==> config.mk <==
export PLATFORM = ihp-sg13g2
export DESIGN_NAME = turn_sequencer_flat
export DESIGN_NICKNAME = d
export VERILOG_FILES = /design/src/rtl/car_pkg.sv /design/src/rtl/turn_sequencer_if.sv /design/src/rtl/ms_down_counter.sv /design/src/rtl/turn_sequencer.sv /design/src/flat_wrapper.sv
export SDC_FILE = /design/constraint.sdc
export NUM_CORES = 1
export LEC_CHECK = 0
export BUFFER_PORTS_ARGS = -buffer_cell sg13g2_buf_1
export CAP_MARGIN = 0
export CORE_UTILIZATION = 55
export DETAILED_ROUTE_END_ITERATION = 6
export PLACE_DENSITY = 0.77
export SLEW_MARGIN = 40
export SYNTH_ARGS = -nofsm -noshare
export SYNTH_HDL_FRONTEND = slang
export SYNTH_SLANG_ARGS = --single-unit
==> constraint.sdc <==
create_clock -name sys_clk -period 1.3 [get_ports sys_clk]
set_input_delay 0 -clock sys_clk [delete_from_list [all_inputs] [get_ports sys_clk]]
set_output_delay 0 -clock sys_clk [all_outputs]
set_load 0.05 [all_outputs]
==> src/rtl/car_pkg.sv <==
// Shared car-controller definitions: FSM state codes, detector bit positions
// and turn direction codes.
package car_pkg;

    localparam logic [2:0] ST_IDLE  = 3'd0;
    localparam logic [2:0] ST_SPIN  = 3'd1;
    localparam logic [2:0] ST_EXIT  = 3'd2;
    localparam logic [2:0] ST_DONE  = 3'd3;
    localparam logic [2:0] ST_FAULT = 3'd4;

    typedef enum logic [2:0] {
        IDLE  = ST_IDLE,
        SPIN  = ST_SPIN,
        EXIT  = ST_EXIT,
        DONE  = ST_DONE,
        FAULT = ST_FAULT
    } state_t;

    localparam int DET_FRONT = 3;
    localparam int DET_BACK  = 2;
    localparam int DET_LEFT  = 1;
    localparam int DET_RIGHT = 0;

    localparam logic [1:0] DIR_NONE = 2'b00;
    localparam logic [1:0] DIR_L    = 2'b10;
    localparam logic [1:0] DIR_R    = 2'b01;
    localparam logic [1:0] DIR_U    = 2'b11;

    // U-turn spins twice as long as a plain 90-degree turn.
    function automatic logic is_uturn(input logic [1:0] dir);
        return dir == DIR_U;
    endfunction

endpackage

==> src/rtl/turn_sequencer_if.sv <==
// Handshake and command bundle between the semi-auto FSM (master) and the
// turn sequencer (slave).
interface turn_sequencer_if;
    logic       tick_ms;
    logic       start;
    logic       dir_left;
    logic       dir_right;
    logic       abort;
    logic [3:0] detectors;
    logic       turn_left;
    logic       turn_right;
    logic       move_forward;
    logic       busy;
    logic       finish_turning;
    logic       fault;

    modport master (
        output tick_ms, start, dir_left, dir_right, abort, detectors,
        input  turn_left, turn_right, move_forward, busy, finish_turning, fault
    );

    modport slave (
        input  tick_ms, start, dir_left, dir_right, abort, detectors,
        output turn_left, turn_right, move_forward, busy, finish_turning, fault
    );
endinterface

==> src/rtl/ms_down_counter.sv <==
// Millisecond down-counter: loadable, decrements on tick, saturates at zero.
module ms_down_counter #(
    parameter int CNT_W = 12
) (
    input  logic             sys_clk,
    input  logic             rst,
    input  logic             load,
    input  logic [CNT_W-1:0] load_val,
    input  logic             tick,
    output logic [CNT_W-1:0] count,
    output logic             zero
);

    logic [CNT_W-1:0] cnt_q;

    // Load wins over tick so a strobe in the loading cycle is never counted.
    always_ff @(posedge sys_clk) begin
        if (rst) begin
            cnt_q <= '0;
        end else if (load) begin
            cnt_q <= load_val;
        end else if (tick && (cnt_q != '0)) begin
            cnt_q <= cnt_q - 1'b1;
        end
    end

    assign count = cnt_q;
    assign zero  = (cnt_q == '0);

endmodule

==> src/rtl/turn_sequencer.sv <==
// Turn sequencer: timed spin, forward exit run, then a one-cycle
// finish_turning pulse. Moore outputs, all registered.
module turn_sequencer
    import car_pkg::*;
#(
    parameter int TURN_MS = 900,
    parameter int EXIT_MS = 300,
    parameter int CNT_W   = 12
) (
    input  logic             sys_clk,
    input  logic             rst,
    turn_sequencer_if.slave  bus
);

    localparam logic [CNT_W-1:0] TURN_LOAD = CNT_W'(TURN_MS - 1);
    localparam logic [CNT_W-1:0] UTRN_LOAD = CNT_W'(2 * TURN_MS - 1);
    localparam logic [CNT_W-1:0] EXIT_LOAD = CNT_W'(EXIT_MS - 1);

    state_t           st_q, st_d;
    logic [1:0]       dir_q, dir_d;
    logic             fault_q, fault_d;
    logic             ld;
    logic [CNT_W-1:0] ld_val;
    logic [CNT_W-1:0] cnt;
    logic             cnt_zero;
    logic             cnt_tick;
    logic             front;
    logic             last_tick;

    logic turn_left_q, turn_right_q, move_forward_q, busy_q, finish_q;

    assign front     = bus.detectors[DET_FRONT];
    assign cnt_tick  = bus.tick_ms && ((st_q == SPIN) || (st_q == EXIT));
    // Strobe that arrives with the counter already at zero closes a timed phase.
    assign last_tick = bus.tick_ms && cnt_zero && (cnt == '0);

    ms_down_counter #(.CNT_W(CNT_W)) u_cnt (
        .sys_clk  (sys_clk),
        .rst      (rst),
        .load     (ld),
        .load_val (ld_val),
        .tick     (cnt_tick),
        .count    (cnt),
        .zero     (cnt_zero)
    );

    // Next-state, direction latch, fault flag and counter load decisions.
    always_comb begin
        st_d    = st_q;
        dir_d   = dir_q;
        fault_d = fault_q;
        ld      = 1'b0;
        ld_val  = '0;
        case (st_q)
            IDLE: begin
                // abort beats start; a start with no direction is ignored
                if (!bus.abort && bus.start && (bus.dir_left || bus.dir_right)) begin
                    dir_d   = {bus.dir_left, bus.dir_right};
                    ld      = 1'b1;
                    ld_val  = is_uturn({bus.dir_left, bus.dir_right}) ? UTRN_LOAD : TURN_LOAD;
                    fault_d = 1'b0;
                    st_d    = SPIN;
                end
            end
            SPIN: begin
                if (bus.abort) begin
                    st_d = IDLE;
                end else if (last_tick) begin
                    if (front) begin
                        fault_d = 1'b1;
                        st_d    = FAULT;
                    end else begin
                        ld     = 1'b1;
                        ld_val = EXIT_LOAD;
                        st_d   = EXIT;
                    end
                end
            end
            EXIT: begin
                if (bus.abort) begin
                    st_d = IDLE;
                end else if (front) begin
                    fault_d = 1'b1;
                    st_d    = FAULT;
                end else if (last_tick) begin
                    st_d = DONE;
                end
            end
            DONE:    st_d = IDLE;
            FAULT:   st_d = IDLE;
            default: st_d = IDLE;
        endcase
    end

    // State registers plus outputs decoded from the next state, so each output
    // is a flop that mirrors the state it belongs to.
    always_ff @(posedge sys_clk) begin
        if (rst) begin
            st_q           <= IDLE;
            dir_q          <= DIR_NONE;
            fault_q        <= 1'b0;
            turn_left_q    <= 1'b0;
            turn_right_q   <= 1'b0;
            move_forward_q <= 1'b0;
            busy_q         <= 1'b0;
            finish_q       <= 1'b0;
        end else begin
            st_q           <= st_d;
            dir_q          <= dir_d;
            fault_q        <= fault_d;
            // U-turn spins left; turn bits are never both set
            turn_left_q    <= (st_d == SPIN) && dir_d[1];
            turn_right_q   <= (st_d == SPIN) && (dir_d == DIR_R);
            move_forward_q <= (st_d == EXIT);
            busy_q         <= (st_d != IDLE);
            finish_q       <= (st_d == DONE);
        end
    end

    assign bus.turn_left      = turn_left_q;
    assign bus.turn_right     = turn_right_q;
    assign bus.move_forward   = move_forward_q;
    assign bus.busy           = busy_q;
    assign bus.finish_turning = finish_q;
    assign bus.fault          = fault_q;

endmodule

==> src/flat_wrapper.sv <==
// flat-port wrapper written by rule: the top's interface ports become plain ports
module turn_sequencer_flat import car_pkg::*;
#(
    parameter int TURN_MS = 900,
    parameter int EXIT_MS = 300,
    parameter int CNT_W   = 12
)
  (sys_clk, rst, bus_tick_ms, bus_start, bus_dir_left, bus_dir_right, bus_abort, bus_detectors, bus_turn_left, bus_turn_right, bus_move_forward, bus_busy, bus_finish_turning, bus_fault);
  turn_sequencer_if bus_i ();
  input  logic sys_clk;
  input  logic rst;
  input wire logic [$bits(bus_i.tick_ms)-1:0] bus_tick_ms;
  input wire logic [$bits(bus_i.start)-1:0] bus_start;
  input wire logic [$bits(bus_i.dir_left)-1:0] bus_dir_left;
  input wire logic [$bits(bus_i.dir_right)-1:0] bus_dir_right;
  input wire logic [$bits(bus_i.abort)-1:0] bus_abort;
  input wire logic [$bits(bus_i.detectors)-1:0] bus_detectors;
  output wire logic [$bits(bus_i.turn_left)-1:0] bus_turn_left;
  output wire logic [$bits(bus_i.turn_right)-1:0] bus_turn_right;
  output wire logic [$bits(bus_i.move_forward)-1:0] bus_move_forward;
  output wire logic [$bits(bus_i.busy)-1:0] bus_busy;
  output wire logic [$bits(bus_i.finish_turning)-1:0] bus_finish_turning;
  output wire logic [$bits(bus_i.fault)-1:0] bus_fault;
  assign bus_i.tick_ms = bus_tick_ms;
  assign bus_i.start = bus_start;
  assign bus_i.dir_left = bus_dir_left;
  assign bus_i.dir_right = bus_dir_right;
  assign bus_i.abort = bus_abort;
  assign bus_i.detectors = bus_detectors;
  assign bus_turn_left = bus_i.turn_left;
  assign bus_turn_right = bus_i.turn_right;
  assign bus_move_forward = bus_i.move_forward;
  assign bus_busy = bus_i.busy;
  assign bus_finish_turning = bus_i.finish_turning;
  assign bus_fault = bus_i.fault;
  turn_sequencer #(.TURN_MS(TURN_MS), .EXIT_MS(EXIT_MS), .CNT_W(CNT_W)) u_core (.sys_clk(sys_clk), .rst(rst), .bus(bus_i));
endmodule
# Yosys cells after proc, flatten, opt, wreduce, memory -nomap -nowiden
# Index checks and enable logic that the tools add are counted.
[totals] regBits=23 in_bits=11 output_inout_bits=6 word_cells=68
[op_classes] add_sub_neg=1 eq_ne=11 mux=29 reduce_logical=18
[op_table] op="$mux 12" n=5
[op_table] op="$pmux 12 s2" n=1
[op_table] op="$mux 3" n=7
[op_table] op="$logic_not 12->1" n=1
[op_table] op="$reduce_bool 12->1" n=1
[op_table] op="$sub 12x1->12 const B" n=1
[op_table] op="$mux 11" n=1
[op_table] op="$eq 3x2->1 const B" n=3
[op_table] op="$mux 1" n=9
[op_table] op="$mux 9" n=1
[op_table] op="$pmux 3 s3" n=1
[op_table] op="$logic_and 1x1->1" n=8
[op_table] op="$eq 3x1->1 const B" n=2
[op_table] op="$reduce_bool 3->1" n=2
[op_table] op="$reduce_and 5->1" n=1
[op_table] op="$mux 2" n=2
[op_table] op="$ne 2x1->1 const B" n=2
[op_table] op="$ne 2x2->1 const B" n=2
[op_table] op="$logic_not 3->1" n=1
[op_table] op="$pmux 1 s3" n=1
[op_table] op="$eq 2x1->1 const B" n=1
[op_table] op="$eq 2x2->1 const B" n=1
[op_table] op="$logic_or 1x1->1" n=2
[op_table] op="$pmux 1 s2" n=1
[op_table] op="other kinds (2)" n=2

# Logic depth before layout (Yosys ltp)
# Gate-level depths: netlist of the first run.
[depth] word_depth=9 depth_mapped=6 mapped_depth_nobuf=5

# Modules after synthesis
# A second synthesis of the first run with hierarchy kept.
[hier_totals] hier_cells=175 area_unflattened_um2=2576.4
[by_module_without_submodules] mod="ms_down_counter" instances=1 cells_each=98 area_each_um2=1388.0 seq_area_each_um2=587.9
[by_module_without_submodules] mod="turn_sequencer" instances=1 cells_each=77 area_each_um2=1188.4 seq_area_each_um2=538.9

# Worst setup path after synthesis of the first run
# Ideal clock, no wire load.
[synth_path] path_type="register -> register" start="register u_core.u_cnt.cnt_q[2], in the netlist u_core.u_cnt.count[2]" end="register u_core.u_cnt.cnt_q[3], in the netlist u_core.u_cnt.count[3]" setup_ns=0.122 t_arrival_ns=1.058 required_ns=1.178 path_slack_ns=0.120 stages_incl_launch_ff=7 path_buffers=1 synth_period_minus_slack_ns=1.180 path_cell_list="dfrbpq_1 -> nor4_2 -> and2_1 -> buf_8 -> nand3_1 -> a21oi_1 -> mux2_1"
[synth_via] elab_chain_cells=7 word_cells_on_any_way=15 classes_between="add/sub (1); mux (8); reduce/logical (6)"
[synth_lines] element="start, declared" line="ms_down_counter.sv:14" text="logic [CNT_W-1:0] cnt_q;"
[synth_lines] element="start signal, assigned" line="ms_down_counter.sv:21" text="cnt_q <= load_val;"
[synth_lines] element="start signal, assigned" line="ms_down_counter.sv:23" text="cnt_q <= cnt_q - 1'b1;"
[synth_lines] element="parallel branches: the longest is 7 deep, another holds $sub 12x1->12"
# Several ways; the timed one is not identified. The select of a mux whose other input is x is not followed.
# A chain may end at the register's enable or synchronous reset.

# Final worst setup path of the first run
[layout_path] start="register u_core.u_cnt.cnt_q[1], in the netlist u_core.u_cnt.count[1]" end="register u_core.move_forward_q, in the netlist u_core.bus.move_forward"
[layout_via] elab_chain_cells=8 word_cells_on_any_way=10 classes_between="eq/ne (1); mux (6); reduce/logical (3)"
[layout_lines] element="$logic_not 12->1 (*)" line="ms_down_counter.sv:28, turn_sequencer.sv:35"
[layout_lines] element="$logic_and 1x1->1" line="turn_sequencer.sv:35" text="assign last_tick = bus.tick_ms && cnt_zero && (cnt == '0);"
[layout_lines] element="$logic_and 1x1->1 (*)" line="turn_sequencer.sv:35"
[layout_lines] element="$mux 3" line="turn_sequencer.sv:85" text="end else if (last_tick) begin"
[layout_lines] element="$mux 3" line="turn_sequencer.sv:82" text="end else if (front) begin"
[layout_lines] element="$mux 3" line="turn_sequencer.sv:80" text="if (bus.abort) begin"
[layout_lines] element="$pmux 3 s3 (*)" line="turn_sequencer.sv:54" text="case (st_q)"
[layout_lines] element="$eq 3x2->1 (*)" line="turn_sequencer.sv:114" text="move_forward_q <= (st_d == EXIT);"
[layout_lines] element="end signal, assigned" line="turn_sequencer.sv:114"
[layout_lines] element="end, declared" line="turn_sequencer.sv:30" text="logic turn_left_q, turn_right_q, move_forward_q, busy_q, finish_q;"
# Every way passes the cells marked *; elsewhere a longest branch is shown, timed or not.

==> results of run 1 <==
## how the worst max path moves through the flow
stage	start	to	depth (start not counted)
global route	u_core.st_q[1]	u_core.u_cnt.count[1]	7
CTS	u_core.u_cnt.count[2]	u_core.bus.move_forward	6
floorplan	u_core.u_cnt.count[2]	u_core.u_cnt.count[3]	6
global placement	u_core.st_q[1]	u_core.u_cnt.count[10]	5
detailed placement	u_core.st_q[0]	u_core.u_cnt.count[10]	5
finish	u_core.u_cnt.count[1]	u_core.bus.move_forward	6
## power by group through the flow
stage	Sequential [mW]	Clock (mW)	Combinational, mW
after floorplan	1.02	0	0.140
after global placement	1.02	0	0.173
after detailed placement	1.02	0	0.179
after CTS	0.999	0.230	0.180
after global routing	1.00	0.248	0.220
final	1.00	0.224	0.197
## Yosys cell counts (2+ instances only)
library cell | count | area share (%)
dfrbpq_1 | 23 | 49
a21oi_1 | 18 | 7.1
nand2_1 | 13 | 4.1
nor2_1 | 12 | 3.8
inv_1 | 11 | 2.6
nor3_1 | 8 | 3.1
and2_1 | 7 | 2.7
nand3_1 | 7 | 2.7
o21ai_1 | 6 | 2.4
mux2_1 | 4 | 3.1
nand2b_1 | 4 | 1.6
nor4_1 | 4 | 1.9
a21o_1 | 3 | 1.6
and3_1 | 3 | 1.6
or2_1 | 3 | 1.2
a221oi_1 | 2 | 1.3
a22oi_1 | 2 | 0.94
buf_1 | 2 | 0.63
nand4_1 | 2 | 0.94
nor2b_1 | 2 | 0.78
## worst max-delay path: cells and delay by family, from the launching register on
kind,cells,cell delay (ns)
DFF,1,0.21
and+or+nand+nor,4,0.60
buffers and inverters,1,0.14
AOI/OAI and AO/OA,1,0.15
## flip-flops by register name (all words and copies together) (netlist names)
name	count
u_core.dir_q	2
u_core.bus.turn_right	1
u_core.bus.fault	1
u_core.bus.finish_turning	1
u_core.bus.move_forward	1
u_core.bus.turn_left	1
u_core.bus.busy	1
u_core.st_q	3
u_core.u_cnt.count	12
## repair_timing
item                                    4_1_cts  5_1_grt
resized for setup                             1        6
endpoints found under the setup margin        4        8
pin swaps                                     0        4
setup buffers                                 0        4
## cells by family (layout without fill, tap and decap cells)
family                 count (synthesis)  after routing
XOR/XNOR                               2              2
flip-flops                            23             23
multiplexers                           4              4
AO/OA/AOI/OAI                         31             31
AND/OR/NAND/NOR                       72             72
buffers and inverters                 14             48
other                                  1             23
## layout make-up
type	count	area [um^2]	area share (%)
Sequential cell	23	1130	41.1
Clock buffer	5	45.4	1.65
Timing Repair Buffer	31	229	8.32
Inverter	11	59.9	2.18
Tie cell	23	167	6.07
Multi-Input combinational cell	109	1110	40.5
Clock inverter	1	5.44	0.198
## placed cells by master (no fill, tap or decap), types with 4 or more instances in the layout
cell      instances
a21oi_1          18
and2_1            6
buf_1            29
buf_2             7
dfrbpq_1         21
inv_1            12
mux2_1            4
nand2_1          13
nand3_1           7
nor2_1           12
nor3_1            8
o21ai_1           6
tiehi            23
## layer usage
layer,global-route usage [%],share of wire (%),vias up
Metal5,0,0,-
Metal4,0,3.5,0
Metal1,-,-,621
Metal3,8.86,42,33
Metal2,16.5,55,532
==> out/metrics.cfg, run 1 <==
[run_status]
status=finished clean

[clock_network]
root_buffer=buf_2
ctsLongestPathBuffers=2
clkSinkCount=23
path_clk_slew_ns=0.07
htree_num_levels=2
cts_hold_buf=0
tritoncts=done
clock_latency_ns=0.20
cts_buffers=5

[yosys]
avgSynthCellArea_um2=15.7
synth_xor_area_share_pct=1.25
synth_ff_type=dfrbpq_1
synth_comb_area_leader=simple AND/OR/NAND/NOR gates
synth_compound_gate_area_share_pct=13.2
synth-simple-area-share_pct=29.2
yosys_warnings=1
synth_cell_type_count=31
synthMuxAreaShare_pct=3.13
ys_ff_latch=23
syn_inst=147
netlist_area_mm2=0.00232
yosysSeqAreaShare_pct=48.7

[drt]
via_count=1186
wl_metal2_mm=2.28
wl_metal4_um=148
drc=0
drt_iter0_drc=107
dr.pass1.iters=4
wl_mm=4.17
routed_via_density=5.84
wl_per_cell_um=20.6
routed-wl-metal3_mm=1.74
final_antenna_net_count=0

[critical_path]
cp_cell_sequence=nor4_2 -> buf_1 -> nand2_1 -> nor4_1 -> o21ai_1 -> and4_1
reg2reg_from=u_core.u_cnt.count[1]
worstPathArrival_ns=1.30
slowest_stage=dfrbpq_1
endpoint_kind=flop
slowest_delay_ns=0.21
reg2regPathDepth=6
timing.rr.end=u_core.bus.move_forward
cp.required_ns=1.39
r2r_slack_ns=0.09
critPathLaunchType=flop
critPathKind=flop to flop
critPathMaxFanout=4

[worst_hold_path]
hold_class=input pin to flop
hold_end=u_core.u_cnt.count[0]
worstHoldStart=rst
hold_depth=2

[placed_design]
port_buffers=13
placed_cell_area_mm2=0.00263
dpl_worst_slack_ns=-0.0357
placed_cells=193
gp_congestion=0.489
hpwl_mm=3.25

[power]
p_comb_share_pct=13.9
cellPowerDensity_mw_per_mm2=517
switching_share_pct=19.7
power.total_mw=1.42
p_int_mw=1.14
net-switching-power_uw=280
p_clk_share_pct=15.7
static-leakage-power_nw=79.9
ir_drop_v=0.00372
power_frac_seq_pct=70.4

[job]
maxCapViolCount=0

[layout]
finalNonFillerCells=203
stdcell_area_mm2=0.00275
fin_util_pct=70.7
area_delta_synth_final_pct=18.7
drive_gt1_share_pct=7.88
fill_cells=202
final_nets=215
n_antenna_cell=0

[timing]
worst_pin_slew_ns=0.289
fin_crit_ns=1.21
finalClockSkew_ns=0.0106
fin_tns_setup_ns=0
drv_fanout=0
relSlewSlack_pct=88.5
finalSetupViolations=0
fin_hold_ws_ns=0.0233
period_share_pct=93.2
hold_violations=0
max_freq_mhz=825
setup_slack_ns=0.0879
maxSlewViolCount=0

[grt]
grt_pass1_vias=1152
globalRoute.totalOverflow=0
antenna_found_initial=0
grt_pass1_wl_mm=6.66
grt_use_total_pct=6.09
grt_max_degree=9

[floorplanning]
core_mm2=0.00389
die_area_mm2=0.00998
ios=17
start_util_pct=59.5
die_w_um=99.9
num_rows=16
taps=0
die_h_um=99.9

Note: power is estimated with default switching activity, not from simulation.
==> run 2, diff against run 1 <==
- ABC_AREA: unset -> 1
==> out/metrics.cfg, run 2 <==
[run_status]
status=finished with violations
violations=setup timing

[yosys]
yosysSeqAreaShare_pct=49.7
yosysMostFrequentCell=dfrbpq_1
synth_largest_area_cell=dfrbpq_1
yosys_warnings=1
netlist_area_mm2=0.00227
synth_cell_type_count=22
avgSynthCellArea_um2=14.4
ys_ff_latch=23
yosys-top-cells-area=dfrbpq_1 50%, a21oi_1 7.2%, nand2_1 6.7%
synth_ff_type=dfrbpq_1
yosysTopAreaCellShare_pct=49.7
syn_inst=157
synth_common_cells=23 x dfrbpq_1, 21 x inv_1, 21 x nand2_1, 18 x a21oi_1, 17 x nor2_1

[critical_path]
timing.rr.end=u_core.u_cnt.count[3]
reg2reg_from=u_core.u_cnt.count[0]
reg2regPathDepth=13
slowest_delay_ns=0.20
critPathMaxFanout=6
critPathKind=flop to flop
critPathBufInv=3
critPathTopFamily=simple AND/OR/NAND/NOR gates
r2r_slack_ns=-0.29
cp_common_cell=nand3_1
cp_cell_sequence=nor2_2 -> nand3_1 -> nor3_2 -> nand3_1 -> nor3_2 -> buf_1 -> nor2_2 -> inv_2 -> nand3_1 -> buf_2 -> nand2_1 -> nand2_1 -> nor2_1
worstPathArrival_ns=1.67
critPathLaunchType=flop
cp.required_ns=1.38
slowest_stage=dfrbpq_2
endpoint_kind=flop

[drt]
via_count=1341
dr.pass1.iters=4
drc=0
wl_mm=4.65
routed_via_density=5.41
final_antenna_net_count=0
wl_per_cell_um=18.7
drt_iter0_drc=156

[placed_design]
hpwl_mm=3.22
dpl_worst_slack_ns=-0.160
port_buffers=13
gp_congestion=0.454

[worst_hold_path]
worstHoldStart=bus_dir_right
hold_class=input pin to flop
hold_end=u_core.dir_q[0]
hold_depth=3

[layout]
final_nets=258
largest_reg_flops=12
n_antenna_cell=0
fin_util_pct=79.6
area_delta_synth_final_pct=35.6
drive_gt1_share_pct=15.7
layout_common_cells=58 x buf_1, 23 x tiehi, 21 x inv_1, 20 x dfrbpq_1, 19 x nand2_1
final_common_cell=buf_1

[grt]
grt_use_total_pct=7.05
use_metal3_pct=10.2
globalRoute.totalOverflow=0
grt_pass1_wl_mm=7.46
grt_util_metal2_pct=18.4
grt_pass1_vias=1303
grt-busiest-layer=Metal2
grt_max_degree=9
antenna_found_initial=0
metal4_usage_pct=0.610

[timing]
maxSlewViolCount=0
fin_crit_ns=1.59
relSlewSlack_pct=90.9
worst_pin_slew_ns=0.228
finalSetupViolations=18
period_share_pct=122
drv_fanout=0
finalClockSkew_ns=0.00539
fin_hold_ws_ns=0.0311
rsz0062_at_grt=yes
max_freq_mhz=631
hold_violations=0
setup_slack_ns=-0.285

[floorplanning]
num_rows=16
start_util_pct=58.7
die_area_mm2=0.00984
core_mm2=0.00386
die_h_um=99.2
die_w_um=99.2
ios=17
taps=0

[clock_network]
ctsLongestPathBuffers=2
htree_num_levels=2
tritoncts=done
clock_latency_ns=0.20
path_clk_slew_ns=0.07
root_buffer=buf_2
clkSinkCount=23
cts_buffers=5

[power]
power.total_mw=1.59
cellPowerDensity_mw_per_mm2=517
static-leakage-power_nw=67.3
ir_drop_v=0.00543

[job]
maxCapViolCount=0

-- run 2: cell types whose count changed after synthesis, sizes merged, moves of 4 or more --
cell   change
inv       +12
nand2      +9
xnor2      +5
nor2       +6
nor4       -5
and2       -5
mux2       -4
-- run 2: report_power, final --
part / internal (mW) / switching (mW) / total (mW)
clock: 0.0964 / 0.151 / 0.247
sequential: 1.00 / 0.0148 / 1.01
combinational: 0.134 / 0.194 / 0.328
-- run 2: final cells by class --
cell class,instances,area (um^2)
multi-input cells,107,1060
fillers,165,787
clock inverters,1,5.44
inverters,23,134
clock buffers,7,59.9
repair buffers,64,515
tie cells,23,167
flip-flops and latches,23,1130
-- run 2: per-layer routing --
layer   wire (um)  vias to the layer above
Metal1          -                      689
Metal3       1880                       73
Metal2       2350                      579
Metal4        414                        0
Metal5          0                        -
-- run 2: cells by family after synthesis --
family | after synthesis | share of synthesized area (%)
flip-flops | 23 | 49.7
other | 1 | 0.320
XOR/XNOR | 6 | 3.84
AND/OR/NAND/NOR | 74 | 28.1
AO/OA/AOI/OAI | 27 | 11.0
buffers and inverters | 26 | 6.97
-- run 2: how the worst max path moves through the flow --
stage                                  to                  start  slack, ns  cells past startpoint
CTS                 u_core.u_cnt.count[7]  u_core.u_cnt.count[0]      -0.16                     11
finish              u_core.u_cnt.count[3]  u_core.u_cnt.count[0]      -0.29                     13
global placement    u_core.u_cnt.count[7]  u_core.u_cnt.count[0]      -0.07                     11
detailed placement  u_core.u_cnt.count[5]  u_core.u_cnt.count[1]      -0.16                     12
global route        u_core.u_cnt.count[3]  u_core.u_cnt.count[0]      -0.39                     13
floorplan           u_core.u_cnt.count[7]  u_core.u_cnt.count[0]      -0.22                     13
-- run 2: worst min-delay path: cells and delay by family --
kind / cells / cell delay [ns]
buffers and inverters: 2 / 0.12
AOI/OAI and AO/OA: 1 / 0.08
-- run 2: what timing repair did --
| item | 4_1_cts | 5_1_grt |
|---|---|---|
| setup buffers | 16 | 4 |
| hold buffers | 1 | 0 |
| gates resized for setup | 16 | 10 |
| setup endpoints to repair | 18 | 20 |
| pin swaps | 2 | 5 |
| endpoints found under the hold margin | 1 | 0 |
-- run 2: stage by stage --
step / setup TNS [ns] / instances / area (um^2)
floorplan: -2.51 / 179 / 2430
global placement: -0.808 / 221 / 2740
detailed placement: -1.93 / 221 / 2740
CTS: -1.78 / 246 / 3010
global route: -5.22 / 248 / 3070
finish: -2.79 / 248 / 3070
==> run 3, diff against run 2 <==
- GPL_ROUTABILITY_DRIVEN: unset -> 0
- GPL_TIMING_DRIVEN: unset -> 0
==> out/metrics.cfg, run 3 (same netlist as run 2, synthesis figures left out) <==
[run_status]
status=finished with violations
violations=setup timing

[power]
ir_drop_v=0.00446
cellPowerDensity_mw_per_mm2=536
power.total_mw=1.60
static-leakage-power_nw=72.8

[layout]
final_common_cell=buf_1
n_antenna_cell=0
stdcell_area_mm2=0.00298
area_delta_synth_final_pct=31.3
layout_common_cells=49 x buf_1, 23 x tiehi, 21 x inv_1, 21 x dfrbpq_1, 19 x nand2_1
largest_reg_flops=12
final_nets=249
multi_input_area_mm2=0.00102
finalNonFillerCells=239
seq_area_mm2=0.00113
fill_cells=166
drive_gt1_share_pct=13.0

[critical_path]
endpoint_kind=flop
worstPathArrival_ns=1.75
critPathLaunch=u_core.u_cnt.count[0]
reg2regPathDepth=14
critPathLaunchType=flop
cp.required_ns=1.40
reg2reg_from=u_core.u_cnt.count[0]
critPathKind=flop to flop
critPathMaxFanout=5

[clock_network]
cts_buffers=5
path_clk_slew_ns=0.07
clock_latency_ns=0.20
root_buffer=buf_2
ctsLongestPathBuffers=2
htree_num_levels=2
tritoncts=done
clkSinkCount=23

[placed_design]
placed_cell_area_mm2=0.00255
hpwl_mm=3.04
port_buffers=13
placed_cells=196

[grt]
grt_pass1_wl_mm=7.60
antenna_found_initial=0
grt_pass1_vias=1319
grt_use_total_pct=7.18
grt_max_degree=9
globalRoute.totalOverflow=0

[drt]
dr.pass1.iters=4
final_antenna_net_count=0
drt_iter0_drc=87
wl_mm=4.50
routed_via_density=5.45
via_count=1302
drc=0
wl_per_cell_um=18.8

[floorplanning]
num_rows=16
die_w_um=99.2
core_mm2=0.00386
ios=17
start_util_pct=58.7
taps=0
die_h_um=99.2
die_area_mm2=0.00984

[worst_hold_path]
worstHoldStart=bus_detectors[3]
hold_class=input pin to flop
hold_depth=3

[timing]
setup_slack_ns=-0.350
drv_fanout=0
rsz0062_at_grt=yes
hold_violations=0
finalClockSkew_ns=0.00487
maxSlewViolCount=0
period_share_pct=127
fin_crit_ns=1.65
worst_pin_slew_ns=0.222
relSlewSlack_pct=91.2
finalSetupViolations=20
max_freq_mhz=606

[job]
maxCapViolCount=0

-- run 3: changes by cell type in the layout (fill, tap and decap cells not counted), sizes merged --
cell  previous run  this run
buf             70        61
-- run 3: final cells by class --
cell class | instances | share of cell area, %
tie | 23 | 5.61
timing repair buffer | 52 | 14.5
inverter | 23 | 4.39
sequential | 23 | 38.0
clock buffer | 7 | 2.01
buffer | 3 | 0.976
multi-input combinational | 107 | 34.3
clock inverter | 1 | 0.183
-- run 3: path summary, 6_finish.rpt --
path,end,slack (ns)
max reg2reg,u_core.u_cnt.count[2],-0.35
min,u_core.st_q[2],0.02
min reg2reg,u_core.bus.fault,0.30
max,u_core.u_cnt.count[2],-0.35
-- run 3: stage by stage --
stage	TNS (ns)	hold slack [ns]	setup slack, ns	util, %
after floorplan	-2.51	0.0537	-0.219	-
after global placement	-8.08	0.188	-0.521	65.3
after detailed placement	-10.19	0.193	-0.719	66.1
after CTS	-4.56	0.00265	-0.312	76.6
after global routing	-7.14	0.0221	-0.458	77.1
final	-5.06	0.0209	-0.350	77.1
-- run 3: repair_timing --
action,4_1_cts,5_1_grt
setup buffers,37,5
endpoints found under the hold margin,1,0
pin swaps,11,8
hold buffers,1,0
setup endpoints to repair,20,20
gates resized for setup,16,4
-- run 3: power by group --
| group | switching [mW] | total (mW) | internal, mW |
|---|---|---|---|
| logic | 0.190 | 0.335 | 0.145 |
| clock network | 0.151 | 0.247 | 0.0964 |
| registers | 0.0146 | 1.01 | 0.999 |
| total | 0.355 | 1.60 | 1.24 |
-- run 3: critical path, cell delays in order (launching register included) --
cell      delay, ns
dfrbpq_2       0.20
nor2_2         0.09
nand3_1        0.13
nor3_2         0.11
nand3_1        0.15
nor3_2         0.10
buf_1          0.11
nand2_2        0.07
nand2_2        0.04
nand3_1        0.11
buf_1          0.11
nand3_1        0.05
buf_4          0.12
nor2b_1        0.11
nor2_1         0.04
-- run 3: layer usage --
metal   track usage, %  routed length [um]  up-vias
Metal3            9.77                1770       70
Metal2            19.2                2390      566
Metal4            1.12                 335        0
Metal1               -                   -      666
Metal5               0                   0        -
